`src/rtl/bb_mem_arbiter_if.sv`:
```
// bb_mem_arbiter_if
//   Bundles the requester-side and memory-side signals of bb_mem_arbiter.
//   Requester side: per-channel read/write requests, packed address and
//   write-data buses, shared read-data return, one-hot completion pulse and
//   a busy flag. Memory side: address, write data, read/write strobes and
//   returned read data.
//   Modports:
//     slave  - the arbiter's view (drives o_* and mem_* outputs)
//     master - the environment's view (requesters plus external memory)
interface bb_mem_arbiter_if #(
  parameter int DATA_WIDTH = 32,
  parameter int ADDR_WIDTH = 32,
  parameter int N_CH       = 2
);
  logic [N_CH-1:0]            i_ren;
  logic [N_CH-1:0]            i_wen;
  logic [N_CH*ADDR_WIDTH-1:0] i_addr;
  logic [N_CH*DATA_WIDTH-1:0] i_data;
  logic [DATA_WIDTH-1:0]      o_data;
  logic [N_CH-1:0]            o_ack;
  logic                       o_busy;
  logic [DATA_WIDTH-1:0]      mem_r_data;
  logic [DATA_WIDTH-1:0]      mem_w_data;
  logic [ADDR_WIDTH-1:0]      mem_addr;
  logic                       mem_r_en;
  logic                       mem_w_en;

  modport slave (
    input  i_ren, i_wen, i_addr, i_data, mem_r_data,
    output o_data, o_ack, o_busy, mem_w_data, mem_addr, mem_r_en, mem_w_en
  );

  modport master (
    output i_ren, i_wen, i_addr, i_data, mem_r_data,
    input  o_data, o_ack, o_busy, mem_w_data, mem_addr, mem_r_en, mem_w_en
  );
endinterface

```
`src/rtl/bb_mem_arbiter.sv`:
```
// bb_mem_arbiter
//   Round-robin arbiter in front of a single external memory port. One access
//   is in flight at a time: IDLE picks a winner, ISSUE pulses one strobe,
//   WAIT counts down the read latency, DONE pulses the winner's ack bit.
//   Ports:
//     clk    - rising-edge clock
//     rst_n  - synchronous, active-low reset
//     bus    - bb_mem_arbiter_if.slave (requester channels + memory port)
//   Parameters: DATA_WIDTH, ADDR_WIDTH, N_CH (1..8), RD_LAT (1..15).
module bb_mem_arbiter #(
  parameter int DATA_WIDTH = 32,
  parameter int ADDR_WIDTH = 32,
  parameter int N_CH       = 2,
  parameter int RD_LAT     = 1
) (
  input  logic            clk,
  input  logic            rst_n,
  bb_mem_arbiter_if.slave bus
);
  localparam int IDX_W = (N_CH > 1) ? $clog2(N_CH) : 1;

  typedef enum logic [1:0] {IDLE, ISSUE, WAIT, DONE} state_t;

  state_t                state_q;
  logic [IDX_W-1:0]      ptr_q;
  logic [IDX_W-1:0]      grant_q;
  logic                  op_wr_q;
  logic [3:0]            cnt_q;
  logic [DATA_WIDTH-1:0] o_data_q;
  logic [DATA_WIDTH-1:0] mem_w_data_q;
  logic [ADDR_WIDTH-1:0] mem_addr_q;
  logic [N_CH-1:0]       o_ack_q;
  logic                  o_busy_q;
  logic                  mem_r_en_q;
  logic                  mem_w_en_q;

  logic [N_CH-1:0]       active;
  logic [ADDR_WIDTH-1:0] ch_addr [N_CH];
  logic [DATA_WIDTH-1:0] ch_data [N_CH];
  logic                  win_found;
  logic [IDX_W-1:0]      win_idx;
  logic [IDX_W-1:0]      ptr_d;

  for (genvar gi = 0; gi < N_CH; gi++) begin : g_ch
    assign active[gi]  = bus.i_ren[gi] | bus.i_wen[gi];
    assign ch_addr[gi] = bus.i_addr[gi*ADDR_WIDTH +: ADDR_WIDTH];
    assign ch_data[gi] = bus.i_data[gi*DATA_WIDTH +: DATA_WIDTH];
  end

  // First active channel at or above ptr_q, wrapping back to channel 0.
  always_comb begin
    int               idx;
    logic [IDX_W-1:0] cand;
    win_found = 1'b0;
    win_idx   = '0;
    idx       = 0;
    cand      = '0;
    for (int j = 0; j < N_CH; j++) begin
      idx = int'(ptr_q) + j;
      if (idx >= N_CH) idx = idx - N_CH;
      cand = IDX_W'(idx);
      if (!win_found && active[cand]) begin
        win_found = 1'b1;
        win_idx   = cand;
      end
    end
  end

  // Pointer moves just past the winner so it has lowest priority next time.
  always_comb begin
    if (int'(win_idx) == N_CH - 1) ptr_d = '0;
    else                           ptr_d = win_idx + 1'b1;
  end

  always_ff @(posedge clk) begin
    if (!rst_n) begin
      state_q      <= IDLE;
      ptr_q        <= '0;
      grant_q      <= '0;
      op_wr_q      <= 1'b0;
      cnt_q        <= '0;
      o_data_q     <= '0;
      mem_w_data_q <= '0;
      mem_addr_q   <= '0;
      o_ack_q      <= '0;
      o_busy_q     <= 1'b0;
      mem_r_en_q   <= 1'b0;
      mem_w_en_q   <= 1'b0;
    end else begin
      // Strobes and ack are single-cycle pulses unless re-asserted below.
      mem_r_en_q <= 1'b0;
      mem_w_en_q <= 1'b0;
      o_ack_q    <= '0;
      unique case (state_q)
        IDLE: begin
          if (win_found) begin
            grant_q    <= win_idx;
            ptr_q      <= ptr_d;
            op_wr_q    <= bus.i_wen[win_idx];
            mem_addr_q <= ch_addr[win_idx];
            // Write wins over a simultaneous read request on the same channel.
            if (bus.i_wen[win_idx]) begin
              mem_w_data_q <= ch_data[win_idx];
              mem_w_en_q   <= 1'b1;
            end else begin
              mem_r_en_q <= 1'b1;
            end
            o_busy_q <= 1'b1;
            state_q  <= ISSUE;
          end
        end
        ISSUE: begin
          if (op_wr_q) begin
            o_ack_q <= N_CH'(1) << grant_q;
            state_q <= DONE;
          end else begin
            cnt_q   <= 4'(RD_LAT);
            state_q <= WAIT;
          end
        end
        WAIT: begin
          cnt_q <= cnt_q - 4'd1;
          // cnt_q reaches 1 exactly RD_LAT cycles after the ISSUE cycle.
          if (cnt_q == 4'd1) begin
            o_data_q <= bus.mem_r_data;
            o_ack_q  <= N_CH'(1) << grant_q;
            state_q  <= DONE;
          end
        end
        DONE: begin
          o_busy_q <= 1'b0;
          state_q  <= IDLE;
        end
        default: state_q <= IDLE;
      endcase
    end
  end

  assign bus.o_data     = o_data_q;
  assign bus.o_ack      = o_ack_q;
  assign bus.o_busy     = o_busy_q;
  assign bus.mem_w_data = mem_w_data_q;
  assign bus.mem_addr   = mem_addr_q;
  assign bus.mem_r_en   = mem_r_en_q;
  assign bus.mem_w_en   = mem_w_en_q;
endmodule

```
`src/flat_wrapper.sv`:
```
// flat-port wrapper written by rule: the top's interface ports become plain ports
module bb_mem_arbiter_flat 
#(
  parameter int DATA_WIDTH = 32,
  parameter int ADDR_WIDTH = 32,
  parameter int N_CH       = 2,
  parameter int RD_LAT     = 1
)
  (clk, rst_n, bus_i_ren, bus_i_wen, bus_i_addr, bus_i_data, bus_mem_r_data, bus_o_data, bus_o_ack, bus_o_busy, bus_mem_w_data, bus_mem_addr, bus_mem_r_en, bus_mem_w_en);
  bb_mem_arbiter_if #(.DATA_WIDTH(DATA_WIDTH), .ADDR_WIDTH(ADDR_WIDTH), .N_CH(N_CH)) bus_i ();
  input  logic clk;
  input  logic rst_n;
  input wire logic [$bits(bus_i.i_ren)-1:0] bus_i_ren;
  input wire logic [$bits(bus_i.i_wen)-1:0] bus_i_wen;
  input wire logic [$bits(bus_i.i_addr)-1:0] bus_i_addr;
  input wire logic [$bits(bus_i.i_data)-1:0] bus_i_data;
  input wire logic [$bits(bus_i.mem_r_data)-1:0] bus_mem_r_data;
  output wire logic [$bits(bus_i.o_data)-1:0] bus_o_data;
  output wire logic [$bits(bus_i.o_ack)-1:0] bus_o_ack;
  output wire logic [$bits(bus_i.o_busy)-1:0] bus_o_busy;
  output wire logic [$bits(bus_i.mem_w_data)-1:0] bus_mem_w_data;
  output wire logic [$bits(bus_i.mem_addr)-1:0] bus_mem_addr;
  output wire logic [$bits(bus_i.mem_r_en)-1:0] bus_mem_r_en;
  output wire logic [$bits(bus_i.mem_w_en)-1:0] bus_mem_w_en;
  assign bus_i.i_ren = bus_i_ren;
  assign bus_i.i_wen = bus_i_wen;
  assign bus_i.i_addr = bus_i_addr;
  assign bus_i.i_data = bus_i_data;
  assign bus_i.mem_r_data = bus_mem_r_data;
  assign bus_o_data = bus_i.o_data;
  assign bus_o_ack = bus_i.o_ack;
  assign bus_o_busy = bus_i.o_busy;
  assign bus_mem_w_data = bus_i.mem_w_data;
  assign bus_mem_addr = bus_i.mem_addr;
  assign bus_mem_r_en = bus_i.mem_r_en;
  assign bus_mem_w_en = bus_i.mem_w_en;
  bb_mem_arbiter #(.DATA_WIDTH(DATA_WIDTH), .ADDR_WIDTH(ADDR_WIDTH), .N_CH(N_CH), .RD_LAT(RD_LAT)) u_core (.clk(clk), .rst_n(rst_n), .bus(bus_i));
endmodule
```
`config.mk`:
```
export PLATFORM = ihp-sg13g2
export DESIGN_NAME = bb_mem_arbiter_flat
export DESIGN_NICKNAME = d
export VERILOG_FILES = /design/src/rtl/bb_mem_arbiter_if.sv /design/src/rtl/bb_mem_arbiter.sv /design/src/flat_wrapper.sv
export SDC_FILE = /design/constraint.sdc
export NUM_CORES = 1
export LEC_CHECK = 0
export BUFFER_PORTS_ARGS = -buffer_cell sg13g2_buf_2
export CAP_MARGIN = 20
export CORE_UTILIZATION = 47
export CTS_BUF_LIST = sg13g2_buf_4
export CTS_CLUSTER_DIAMETER = 80
export DETAILED_ROUTE_END_ITERATION = 8
export PLACE_DENSITY_LB_ADDON = 0.2
export SYNTH_ARGS = -nofsm -noshare
export SYNTH_HDL_FRONTEND = slang
export SYNTH_SLANG_ARGS = --single-unit
```
`constraint.sdc`:
```
create_clock -name clk -period 1.2 [get_ports clk]
set_clock_uncertainty 0.15 [all_clocks]
set_input_delay 0.24 -clock clk [delete_from_list [all_inputs] [get_ports clk]]
set_output_delay 0.24 -clock clk [all_outputs]
set_load 0.02 [all_outputs]
```
==> impl_metrics.py, run 1 <==
metrics = {
    "clocking": {
        "cts-root-to-sink-buffers": 2,
        "clock_tree_from_tritoncts": "done",
        "clk_latency_ns": 0.29,
        "htree_levels": 4,
        "cts_root_buf": "sg13g2_buf_4",
        "cts.sinks": 110,
        "cts_buffers": 17,
        "clk_pin_slew_ns": 0.05,
    },
    "floorplanning": {
        "floorplan.io_pins": 267,
        "die_x_um": 190,
        "tap_cells": 0,
        "starting_density": 0.483,
        "chipHeight_um": 190,
        "die-area_sq_um": 36100,
        "placement_rows": 40,
        "core_region_area_sq_um": 23400,
    },
    "detailed_routing": {
        "route.detailed.drc": 0,
        "detailedRoute.firstIterationViolations": 483,
        "final_antenna_net_count": 0,
        "finalWirelength_um": 34200,
        "drtPass1Iterations": 5,
        "post_drt_via_cell_ratio": 5.59,
        "post_drt_wl_per_cell_um": 26.7,
        "routed-via-count": 7164,
    },
    "yosys": {
        "synthesis_warnings": 1,
        "synth-seq-area-share": 0.478,
        "syn-mean-instance-area_sq_um": 16.0,
        "post_synth_num_cell_types": 25,
        "post_synthesis_cells": 704,
        "synth.largest_area_cell": "sg13g2_dfrbpq_1",
        "synth-seq-cells": 110,
        "largest_family_of_logic_cells_by_synthesized_area": "compound AO/OA/AOI/OAI gates",
        "synth_top_cells_by_area": "sg13g2_dfrbpq_1 (48%), sg13g2_a21oi_1 (11%), sg13g2_o21ai_1 (5.5%), sg13g2_nand2_1 (4.9%), sg13g2_and4_1 (4.1%)",
        "ys_dominant_reg_cell": "sg13g2_dfrbpq_1",
        "yosysTopAreaCellShare": 0.478,
        "share_of_synthesized_cell_area_in_and_or_nand_and_nor_gates": 0.187,
        "post_synth_instance_area_sq_um": 11300,
        "post_synthesis_compound_gate_area_fraction": 0.241,
        "synth.area.mux_share": 0,
        "synth_xor_xnor_area_share": 0.00386,
    },
    "pwr": {
        "net-switching-power_mw": 3.11,
        "pwr-share-clk": 0.111,
        "power_per_cell_area_nw_per_um2": 643,
        "p_int_mw": 8.46,
        "pwr-share-comb": 0.363,
        "p_leak_nw": 501,
        "ir_drop_uv": 9580,
        "p_seq_frac": 0.526,
        "power.switching_fraction": 0.269,
    },
    "global_route": {
        "grt_pass1_vias": 7287,
        "grt.metal3_usage": 0.178,
        "track_usage": 0.123,
        "grt_overflow": 0,
        "maximum_number_of_pins_on_one_net_before_global_route_repair": 17,
        "use_metal4": 0.00605,
        "antenna_found_initial": 0,
        "grt.metal2_usage": 0.324,
        "wire_length_of_the_first_global_routing_pass_um": 51000,
        "globalRoute.busiestLayer": "Metal2",
    },
    "cells_and_area": {
        "final-instance-count-excl-fill": 1281,
        "flow.area_growth_from_synthesis_pct": 59.5,
        "antenna_cells_inserted": 0,
        "drive_gt1_frac": 0.344,
        "final_design_area_no_fill_sq_um": 18000,
        "final_net_count": 1447,
    },
    "sta": {
        "finalHoldViolations": 0,
        "whs_ns": 0.0141,
        "slew_violations": 0,
        "rsz0062_at_grt": "true",
        "postLayoutSetupSlackWorst_ns": -0.0177,
        "setup_viol_count_final": 13,
        "pins_over_their_fanout_limit": 1,
        "worst_slew_margin_rel": 0.926,
        "finalWorstPathRequiredPeriod_ns": 1.22,
        "clock.fmax_ghz": 0.821,
        "max_slew.worst_pin.slew_ns": 0.187,
        "share_of_the_cycle_needed_by_the_critical_path_after_routing": 1.01,
    },
    "setup_path": {
        "crit_chain": "nand3b_1 > nor4_2 > buf_8 > buf_16 > buf_16 > nand2b_1 > a21oi_2",
        "critical_path_depth": 7,
        "critPathCaptureType": "register",
        "cpMostUsedCell": "sg13g2_buf_16",
        "timing.critical_path.slowest_stage_cell": "sg13g2_dfrbpq_2",
        "cp_slowest_stage_delay_ns": 0.19,
        "type_of_origin_of_the_critical_path": "register",
        "worst_path_required_ns": 1.23,
        "timing.critical_path.arrival_ns": 1.24,
        "cp_max_fo": 8,
        "ff2ff_path_depth": 7,
        "cp_num_buf_inv": 3,
        "timing.critical_path.max_delay_family": "simple AND/OR/NAND/NOR gates",
        "worst-setup-path-type": "reg2reg",
    },
    "worst_hold_path": {
        "min_delay_path_depth": 3,
        "worst_hold_path_type": "in2reg",
    },
    "place": {
        "dpl_cell_area_sq_um": 15400,
        "buffers_on_ports": 266,
        "hpwl_um": 23500,
        "routabilityCongestion": 0.585,
        "dp.cells": 1152,
    },
    "run": {
        "max-cap-violations": 0,
    },
    "outcome": {
        "run_status": "finished, violations left",
        "failed_checks": "max-fanout violations, negative setup slack",
    },
}
[layer usage]
metal   wire (um)  vias up  share of wire
Metal4       1620        9          0.047
Metal1          -     3628              -
Metal3      14100      255           0.41
Metal5         64        -         0.0019
Metal2      18400     3272           0.54
[cell usage in the layout (no fill, tap or decap), types with 2 or more instances in the layout]
cell type             count
sg13g2_a21o_1            34
sg13g2_a21oi_2           26
sg13g2_inv_1              7
sg13g2_nor3_2            11
sg13g2_or2_1              3
sg13g2_nand2_2           19
sg13g2_buf_8             46
sg13g2_o21ai_1           69
sg13g2_nor3_1            26
sg13g2_xnor2_1            3
sg13g2_dlygate4sd3_1     94
sg13g2_dfrbpq_2           4
sg13g2_tiehi            110
sg13g2_a22oi_1           34
sg13g2_buf_16             8
sg13g2_buf_4             28
sg13g2_and4_1            32
sg13g2_a21oi_1          111
sg13g2_nand2b_1          32
sg13g2_a21o_2             2
sg13g2_buf_2            294
sg13g2_nor2b_1           35
sg13g2_nand3b_1           2
sg13g2_nand2_1           57
sg13g2_buf_1             75
sg13g2_dfrbpq_1         106
sg13g2_nor2_1             8
[cell usage after synthesis, types with 3 or more instances]
| cell | count |
|---|---|
| sg13g2_a21oi_1 | 135 |
| sg13g2_dfrbpq_1 | 110 |
| sg13g2_nand2_1 | 76 |
| sg13g2_o21ai_1 | 69 |
| sg13g2_nor3_1 | 37 |
| sg13g2_a21o_1 | 36 |
| sg13g2_nor2b_1 | 35 |
| sg13g2_a22oi_1 | 34 |
| sg13g2_nand2b_1 | 33 |
| sg13g2_and4_1 | 32 |
| sg13g2_buf_1 | 29 |
| sg13g2_buf_2 | 19 |
| sg13g2_buf_8 | 16 |
| sg13g2_buf_4 | 15 |
| sg13g2_nor2_1 | 8 |
| sg13g2_inv_1 | 5 |
| sg13g2_or2_1 | 3 |
| sg13g2_xnor2_1 | 3 |
[sequential cells by signal, summed over array words and instances, names as in the netlist]
name / count
u_core.op_wr_q: 1
u_core.grant_q: 1
u_core.bus.mem_w_data: 32
u_core.bus.mem_r_en: 1
u_core.bus.mem_w_en: 1
u_core.bus.o_busy: 1
u_core.bus.mem_addr: 32
u_core.ptr_q: 1
u_core.state_q: 2
u_core.bus.o_ack: 2
u_core.cnt_q: 4
u_core.bus.o_data: 32
[cells by family after synthesis]
family	count (synthesis)
buf+inv	85
xor+xnor	3
flops	110
simple gates	228
other cells	1
compound gates	277
[per-stage QoR]
stage               setup WS [ns]  total power, mW   util  TNS, ns
floorplan                  0.0212             8.17      -        0
global placement           -0.110             9.61  0.661    -5.12
detailed placement         -0.127             9.67  0.661    -6.76
CTS                       -0.0449             11.2  0.753   -0.841
global route              -0.0957             12.1  0.770    -2.26
finish                    -0.0177             11.6  0.770   -0.110
[power by group through the flow]
| stage | clock, mW | combinational, mW | sequential [mW] |
|---|---|---|---|
| after global placement | 0 | 3.47 | 6.14 |
| final | 1.29 | 4.20 | 6.09 |
| after detailed placement | 0 | 3.52 | 6.16 |
| after CTS | 1.35 | 3.81 | 6.09 |
| after global routing | 1.46 | 4.50 | 6.14 |
| after floorplan | 0 | 1.76 | 6.42 |
[layout make-up]
type                            instances  area, sq um
Inverter                                6         34.5
Multi-Input combinational cell        508         5170
Clock inverter                          2         10.9
Tie cell                              110          798
Timing Repair Buffer                  528         6350
Clock buffer                           17          247
Sequential cell                       110         5400
Fill cell                             977         5360
[final timing paths]
path / start / endpoint / slack [ns]
min: bus_i_addr[35] / u_core.bus.mem_addr[3] / 0.01
max reg2reg: u_core.cnt_q[3] / u_core.bus.o_data[19] / -0.02
min reg2reg: u_core.grant_q / u_core.bus.o_ack[0] / 0.13
max: u_core.cnt_q[3] / u_core.bus.o_data[19] / -0.02
[timing repair]
item	CTS	global route
resized for setup	52	46
hold buffers	90	4
hold endpoints to repair	64	4
setup endpoints to repair	71	91
pin swaps	26	20
setup buffers	9	9
[worst min-delay path, cell delays in order]
cell and delay [ns]:
sg13g2_buf_2 0.06, sg13g2_a21oi_2 0.06, sg13g2_a21oi_1 0.06
(Power assumes the default switching activity.)
==> run 2, diff against run 1 <==
--- a/config.mk
+++ b/config.mk
@@ -5,11 +5,13 @@
 export SDC_FILE = /design/constraint.sdc
 export NUM_CORES = 1
 export LEC_CHECK = 0
+export ABC_AREA = 1
+export ABC_CLOCK_PERIOD_IN_PS = 1200
 export BUFFER_PORTS_ARGS = -buffer_cell sg13g2_buf_2
 export CAP_MARGIN = 20
-export CORE_UTILIZATION = 47
+export CORE_UTILIZATION = 46
 export CTS_BUF_LIST = sg13g2_buf_4
-export CTS_CLUSTER_DIAMETER = 80
+export CTS_CLUSTER_DIAMETER = 200
 export DETAILED_ROUTE_END_ITERATION = 8
 export PLACE_DENSITY_LB_ADDON = 0.2
 export SYNTH_ARGS = -nofsm -noshare
==> impl_metrics.py, run 2 <==
metrics = {
    "pwr": {
        "net-switching-power_mw": 2.36,
        "p_seq_frac": 0.567,
        "post-layout-total-power_mw": 9.95,
        "ir_drop_uv": 6580,
        "power_per_cell_area_nw_per_um2": 600,
        "pwr-share-clk": 0.129,
        "p_int_mw": 7.59,
        "p_leak_nw": 542,
        "power.switching_fraction": 0.237,
        "pwr-share-comb": 0.305,
    },
    "cells_and_area": {
        "multi_input_area_sq_um": 4670,
        "mostFrequentLayoutCell": "sg13g2_buf_2",
        "most-common-layout-cells": "sg13g2_buf_2 (284), sg13g2_tiehi (110), sg13g2_dfrbpq_1 (107)",
        "final_net_count": 1403,
        "register_area_sq_um": 5390,
        "final_design_area_no_fill_sq_um": 16600,
        "antenna_cells_inserted": 0,
        "drive_gt1_frac": 0.396,
        "flow.area_growth_from_synthesis_pct": 51.5,
        "final-instance-count-excl-fill": 1237,
        "final.fill_count": 1156,
    },
    "floorplanning": {
        "tap_cells": 0,
        "floorplan.io_pins": 267,
        "core_region_area_sq_um": 23200,
        "placement_rows": 40,
        "die_x_um": 189,
        "chipHeight_um": 189,
        "starting_density": 0.471,
        "die-area_sq_um": 35800,
    },
    "sta": {
        "finalWorstPathRequiredPeriod_ns": 1.21,
        "rsz0062_at_grt": "true",
        "clock.fmax_ghz": 0.825,
        "whs_ns": 0.0276,
        "postLayoutSetupSlackWorst_ns": -0.0127,
        "finalHoldViolations": 0,
        "slew_violations": 0,
        "setup_viol_count_final": 1,
        "max_slew.worst_pin.slew_ns": 0.184,
        "share_of_the_cycle_needed_by_the_critical_path_after_routing": 1.01,
        "pins_over_their_fanout_limit": 1,
        "worst_slew_margin_rel": 0.927,
    },
    "clocking": {
        "htree_levels": 4,
        "clk_latency_ns": 0.30,
        "cts_root_buf": "sg13g2_buf_4",
        "cts-root-to-sink-buffers": 2,
        "clock_tree_from_tritoncts": "done",
        "cts.sinks": 110,
        "clk_pin_slew_ns": 0.05,
        "cts_buffers": 17,
    },
    "yosys": {
        "synth.cells.most_frequent": "sg13g2_dfrbpq_1 (110), sg13g2_a21oi_1 (100), sg13g2_nand2_1 (81)",
        "synth_top_cells_by_area": "sg13g2_dfrbpq_1 (49%), sg13g2_a21oi_1 (8.3%), sg13g2_nor2b_1 (6.5%), sg13g2_nand2_2 (6.2%), sg13g2_nand2_1 (5.4%)",
        "synth-seq-cells": 110,
        "post_synth_num_cell_types": 24,
        "synth-seq-area-share": 0.492,
        "yosysMostFrequentCell": "sg13g2_dfrbpq_1",
        "syn-mean-instance-area_sq_um": 14.7,
        "synthesis_warnings": 1,
        "post_synthesis_cells": 743,
        "yosysTopAreaCellShare": 0.492,
        "post_synth_instance_area_sq_um": 10900,
        "ys_dominant_reg_cell": "sg13g2_dfrbpq_1",
        "synth.largest_area_cell": "sg13g2_dfrbpq_1",
    },
    "detailed_routing": {
        "route.detailed.drc": 0,
        "finalWirelength_um": 27900,
        "post_drt_via_cell_ratio": 4.88,
        "drtPass1Iterations": 4,
        "final_antenna_net_count": 0,
        "post_drt_wl_per_cell_um": 22.5,
        "detailedRoute.firstIterationViolations": 237,
        "routed-via-count": 6038,
    },
    "outcome": {
        "failed_checks": "max-fanout violations, negative setup slack",
        "run_status": "finished, violations left",
    },
    "place": {
        "dp.cells": 1174,
        "hpwl_um": 21800,
        "routabilityCongestion": 0.598,
        "dpl_cell_area_sq_um": 15000,
        "buffers_on_ports": 266,
    },
    "global_route": {
        "grt_overflow": 0,
        "track_usage": 0.100,
        "antenna_found_initial": 0,
        "grt.metal3_usage": 0.161,
        "use_metal4": 0.00423,
        "grt_pass1_vias": 6295,
        "globalRoute.busiestLayer": "Metal2",
        "grt.metal2_usage": 0.245,
        "maximum_number_of_pins_on_one_net_before_global_route_repair": 17,
        "wire_length_of_the_first_global_routing_pass_um": 41200,
    },
    "setup_path": {
        "worst-setup-path-type": "reg2reg",
        "type_of_origin_of_the_critical_path": "register",
        "ff2ff_path_depth": 8,
        "reg2reg_to": "u_core.bus.o_data[5]",
        "cp_num_buf_inv": 4,
        "critPathCaptureType": "register",
        "timing.critical_path.slowest_stage_cell": "sg13g2_dfrbpq_1",
        "worst_path_required_ns": 1.24,
        "cpMostUsedCell": "sg13g2_buf_8",
        "crit_chain": "inv_2 > nor4_2 > nand2_2 > buf_1 > buf_8 > buf_8 > o21ai_1 > a21oi_1",
        "setup.worst_path.start": "u_core.cnt_q[0]",
        "cp_slowest_stage_delay_ns": 0.21,
        "timing.critical_path.arrival_ns": 1.26,
        "timing.rr.start": "u_core.cnt_q[0]",
        "cp_max_fo": 8,
        "timing.critical_path.max_delay_family": "buffers and inverters",
        "worst-r2r-setup-slack_ns": -0.01,
    },
    "worst_hold_path": {
        "worst_hold_path_type": "in2reg",
        "min-delay-start": "bus_i_addr[3]",
        "min_delay_path_depth": 5,
        "hold_end": "u_core.bus.mem_addr[3]",
    },
    "run": {
        "max-cap-violations": 0,
    },
}
run 2: cell count changes in the layout (fill, tap and decap cells not counted), moves of 32 or more:
cell,before,now
sg13g2_a21o_1,34,0
sg13g2_a22oi_1,34,0
sg13g2_and4_1,32,0
sg13g2_dlygate4sd3_1,94,32
sg13g2_inv_1,7,73
sg13g2_nand2_2,19,67
sg13g2_nand3_1,0,32
sg13g2_nor2_1,8,60
sg13g2_nor2b_1,35,70
sg13g2_nor2b_2,0,38
run 2: layout make-up:
| type | count | share of cell area |
|---|---|---|
| multi-input cells | 505 | 0.282 |
| flip-flops and latches | 110 | 0.325 |
| clock buffers | 17 | 0.0149 |
| tie cells | 110 | 0.0482 |
| inverters | 76 | 0.0264 |
| clock inverters | 2 | 0.000657 |
| repair buffers | 417 | 0.303 |
run 2: per-layer routing:
layer | wire length (um) | up-vias | share of wire
Metal5 | 0 | - | 0
Metal1 | - | 3288 | -
Metal4 | 492 | 0 | 0.018
Metal2 | 15300 | 2661 | 0.55
Metal3 | 12000 | 89 | 0.43
run 2: metrics by stage:
step,setup TNS (ns),setup WS [ns],util
floorplan,0,0.0298,-
global placement,-11.25,-0.212,0.644
detailed placement,-12.85,-0.218,0.644
CTS,0,0.00540,0.684
global route,-1.06,-0.0571,0.714
finish,-0.0127,-0.0127,0.714
run 2: how the worst max path moves through the flow:
stage	end	slack, ns	cells after the start
after floorplan	u_core.bus.mem_w_data[10]	0.03	11
after global placement	u_core.bus.mem_w_data[6]	-0.21	10
after detailed placement	u_core.bus.mem_w_data[15]	-0.22	12
after CTS	u_core.bus.mem_addr[18]	0.005	10
after global routing	u_core.cnt_q[1]	-0.06	8
final	u_core.bus.o_data[5]	-0.01	8
run 2: repair_timing:
action,4_1_cts,5_1_grt
setup endpoints to repair,64,85
hold endpoints to repair,32,0
resized for setup,12,75
setup buffers,5,8
hold buffers,32,0
gates cloned,0,0
pin swaps,2,32
run 2: kinds of logic after synthesis:
kind of cell | after synthesis | synth area share
and+or+nand+nor | 363 | 0.297
AOI/OAI and AO/OA | 142 | 0.118
buffers and inverters | 127 | 0.0918
DFF | 110 | 0.492
other | 1 | 0.000663
run 2: worst register-to-register path, stage by stage (launching register included):
cell and delay [ns]:
sg13g2_dfrbpq_1 0.21, sg13g2_inv_2 0.05, sg13g2_nor4_2 0.16, sg13g2_nand2_2 0.13, sg13g2_buf_1 0.12, sg13g2_buf_8 0.09, sg13g2_buf_8 0.08, sg13g2_o21ai_1 0.08
sg13g2_a21oi_1 0.04
run 2: power by group through the flow:
| stage | sequential (mW) | clock (mW) | combinational [mW] |
|---|---|---|---|
| 2_1_floorplan | 5.88 | 0 | 1.30 |
| 3_5_place_dp | 5.71 | 0 | 2.57 |
| 5_1_grt | 5.66 | 1.44 | 3.28 |
| 3_3_place_gp | 5.70 | 0 | 2.55 |
| 4_1_cts | 5.63 | 1.33 | 2.72 |
| 6_report | 5.64 | 1.28 | 3.03 |
==> run 3, diff against run 2 <==
--- a/config.mk
+++ b/config.mk
@@ -6,10 +6,10 @@
 export NUM_CORES = 1
 export LEC_CHECK = 0
 export ABC_AREA = 1
-export ABC_CLOCK_PERIOD_IN_PS = 1200
+export ABC_CLOCK_PERIOD_IN_PS = 1500
 export BUFFER_PORTS_ARGS = -buffer_cell sg13g2_buf_2
 export CAP_MARGIN = 20
-export CORE_UTILIZATION = 46
+export CORE_UTILIZATION = 47
 export CTS_BUF_LIST = sg13g2_buf_4
 export CTS_CLUSTER_DIAMETER = 200
 export DETAILED_ROUTE_END_ITERATION = 8
==> constraint.sdc (replaced) <==
create_clock -name clk -period 1.5 [get_ports clk]
set_clock_uncertainty 0.15 [all_clocks]
set_input_delay 0.3 -clock clk [delete_from_list [all_inputs] [get_ports clk]]
set_output_delay 0.3 -clock clk [all_outputs]
set_load 0.02 [all_outputs]
==> impl_metrics.py, run 3 (same netlist as run 2, synthesis figures left out) <==
metrics = {
    "clocking": {
        "post_cts_resized": 0,
        "clk_pin_slew_ns": 0.05,
        "htree_levels": 4,
        "postCtsSetupBuffers": 0,
        "clk_latency_ns": 0.30,
        "cts_root_buf": "sg13g2_buf_4",
        "cts_buffers": 17,
        "clock_tree_from_tritoncts": "done",
        "cts-root-to-sink-buffers": 2,
        "cts.sinks": 110,
        "hold_buffers": 0,
    },
    "global_route": {
        "track_usage": 0.0940,
        "maximum_number_of_pins_on_one_net_before_global_route_repair": 17,
        "grt_overflow": 0,
        "grt_pass1_vias": 5875,
        "antenna_found_initial": 0,
        "wire_length_of_the_first_global_routing_pass_um": 38300,
    },
    "sta": {
        "totalNegativeSetupSlack_ns": 0,
        "share_of_the_cycle_needed_by_the_critical_path_after_routing": 0.888,
        "slew_violations": 0,
        "worst_slew_margin_rel": 0.891,
        "pins_over_their_fanout_limit": 1,
        "max_slew.worst_pin.slew_ns": 0.274,
        "finalWorstPathRequiredPeriod_ns": 1.33,
        "finalHoldViolations": 0,
        "rsz0062_at_grt": "false",
        "clock.fmax_ghz": 0.751,
        "setup_viol_count_final": 0,
    },
    "detailed_routing": {
        "post_drt_via_cell_ratio": 4.74,
        "detailedRoute.firstIterationViolations": 173,
        "route.detailed.drc": 0,
        "wl_metal3_um": 11500,
        "wl_metal2_um": 13300,
        "metal4WireLength_um": 265,
        "post_drt_wl_per_cell_um": 21.2,
        "finalWirelength_um": 25000,
        "drtPass1Iterations": 4,
        "routed-via-count": 5587,
        "final_antenna_net_count": 0,
    },
    "setup_path": {
        "worst-setup-path-type": "reg2reg",
        "timing.critical_path.arrival_ns": 1.36,
        "cp_num_buf_inv": 2,
        "ff2ff_path_depth": 6,
        "crit_chain": "nor4_1 > nand2_2 > buf_4 > buf_1 > o21ai_1 > a21oi_1",
        "worst_path_required_ns": 1.53,
        "cp_slowest_stage_delay_ns": 0.28,
        "worst-r2r-setup-slack_ns": 0.17,
        "cp_max_fo": 7,
        "timing.critical_path.slowest_stage_cell": "sg13g2_nor4_1",
        "critical_path_depth": 6,
        "timing.critical_path.max_delay_family": "simple AND/OR/NAND/NOR gates",
        "type_of_origin_of_the_critical_path": "register",
        "critPathCaptureType": "register",
    },
    "cells_and_area": {
        "drive_gt1_frac": 0.355,
        "multi_input_area_sq_um": 4550,
        "flow.area_growth_from_synthesis_pct": 35.8,
        "most-common-layout-cells": "sg13g2_buf_2 (282), sg13g2_dfrbpq_1 (110), sg13g2_tiehi (110)",
        "register_area_sq_um": 5390,
        "antenna_cells_inserted": 0,
        "final_net_count": 1345,
        "final.fill_count": 1252,
        "mostFrequentLayoutCell": "sg13g2_buf_2",
        "final_design_area_no_fill_sq_um": 14900,
        "postLayoutCoreUtil": 0.646,
    },
    "outcome": {
        "run_status": "finished, violations left",
        "failed_checks": "max-fanout violations",
    },
    "floorplanning": {
        "die_x_um": 188,
        "chipHeight_um": 188,
        "die-area_sq_um": 35200,
        "core_region_area_sq_um": 23000,
        "placement_rows": 40,
        "starting_density": 0.476,
        "tap_cells": 0,
        "floorplan.io_pins": 267,
    },
    "place": {
        "hpwl_um": 21200,
        "routabilityCongestion": 0.616,
        "buffers_on_ports": 266,
        "dpl_cell_area_sq_um": 14600,
    },
    "worst_hold_path": {
        "worst_hold_path_type": "in2reg",
        "min_delay_path_depth": 3,
    },
    "pwr": {
        "p_leak_nw": 592,
        "power_per_cell_area_nw_per_um2": 501,
        "ir_drop_uv": 7000,
        "post-layout-total-power_mw": 7.45,
    },
    "run": {
        "max-cap-violations": 0,
    },
}
==> run 3: changes by cell type in the layout (fill, tap and decap cells not counted), moves of 7 or more <==
cell | previous run | this run
sg13g2_nor2_1 | 60 | 68
sg13g2_nor2b_1 | 70 | 79
sg13g2_nor2b_2 | 38 | 29
sg13g2_nor2_2 | 11 | 3
sg13g2_buf_8 | 34 | 18
sg13g2_a21oi_2 | 7 | 0
sg13g2_buf_1 | 44 | 53
sg13g2_buf_16 | 15 | 0
sg13g2_a21oi_1 | 93 | 100
sg13g2_dlygate4sd3_1 | 32 | 0
==> run 3: worst min-delay path, cell delays in order <==
cell and delay, ns:
sg13g2_buf_2 0.06, sg13g2_o21ai_1 0.08, sg13g2_a21oi_1 0.03
==> run 3: worst paths after layout <==
check	startpoint	endpoint
max	u_core.cnt_q[3]	u_core.bus.o_data[22]
min	bus_mem_r_data[19]	u_core.bus.o_data[19]
max reg2reg	u_core.cnt_q[3]	u_core.bus.o_data[22]
min reg2reg	u_core.grant_q	u_core.bus.o_ack[0]
==> run 3: stage by stage <==
| stage | hold WS (ns) | cells | setup slack [ns] |
|---|---|---|---|
| final | 0.0508 | 1179 | 0.169 |
| after detailed placement | 0.119 | 1160 | 0.0442 |
| after CTS | 0.0264 | 1179 | 0.104 |
| after global routing | 0.00553 | 1179 | 0.0560 |
| after global placement | 0.120 | 1159 | 0.0474 |
| after floorplan | 0.0916 | 852 | 0.270 |
==> run 3: layer usage <==
layer   GRT usage  share of wire
Metal2      0.227           0.53
Metal3      0.155           0.46
Metal4    0.00126          0.011
Metal5          0              0
==> run 3: where the power goes <==
part           switching [mW]  internal, mW
registers               0.112          4.39
clock network           0.593         0.419
logic                    1.05         0.889
==> run 3: area by class of cell <==
cell class              count  area share
inverters                  76      0.0282
repair buffers            359       0.232
flip-flops and latches    110       0.362
multi-input cells         505       0.306
clock inverters             2    0.000732
tie cells                 110      0.0537
clock buffers              17      0.0166
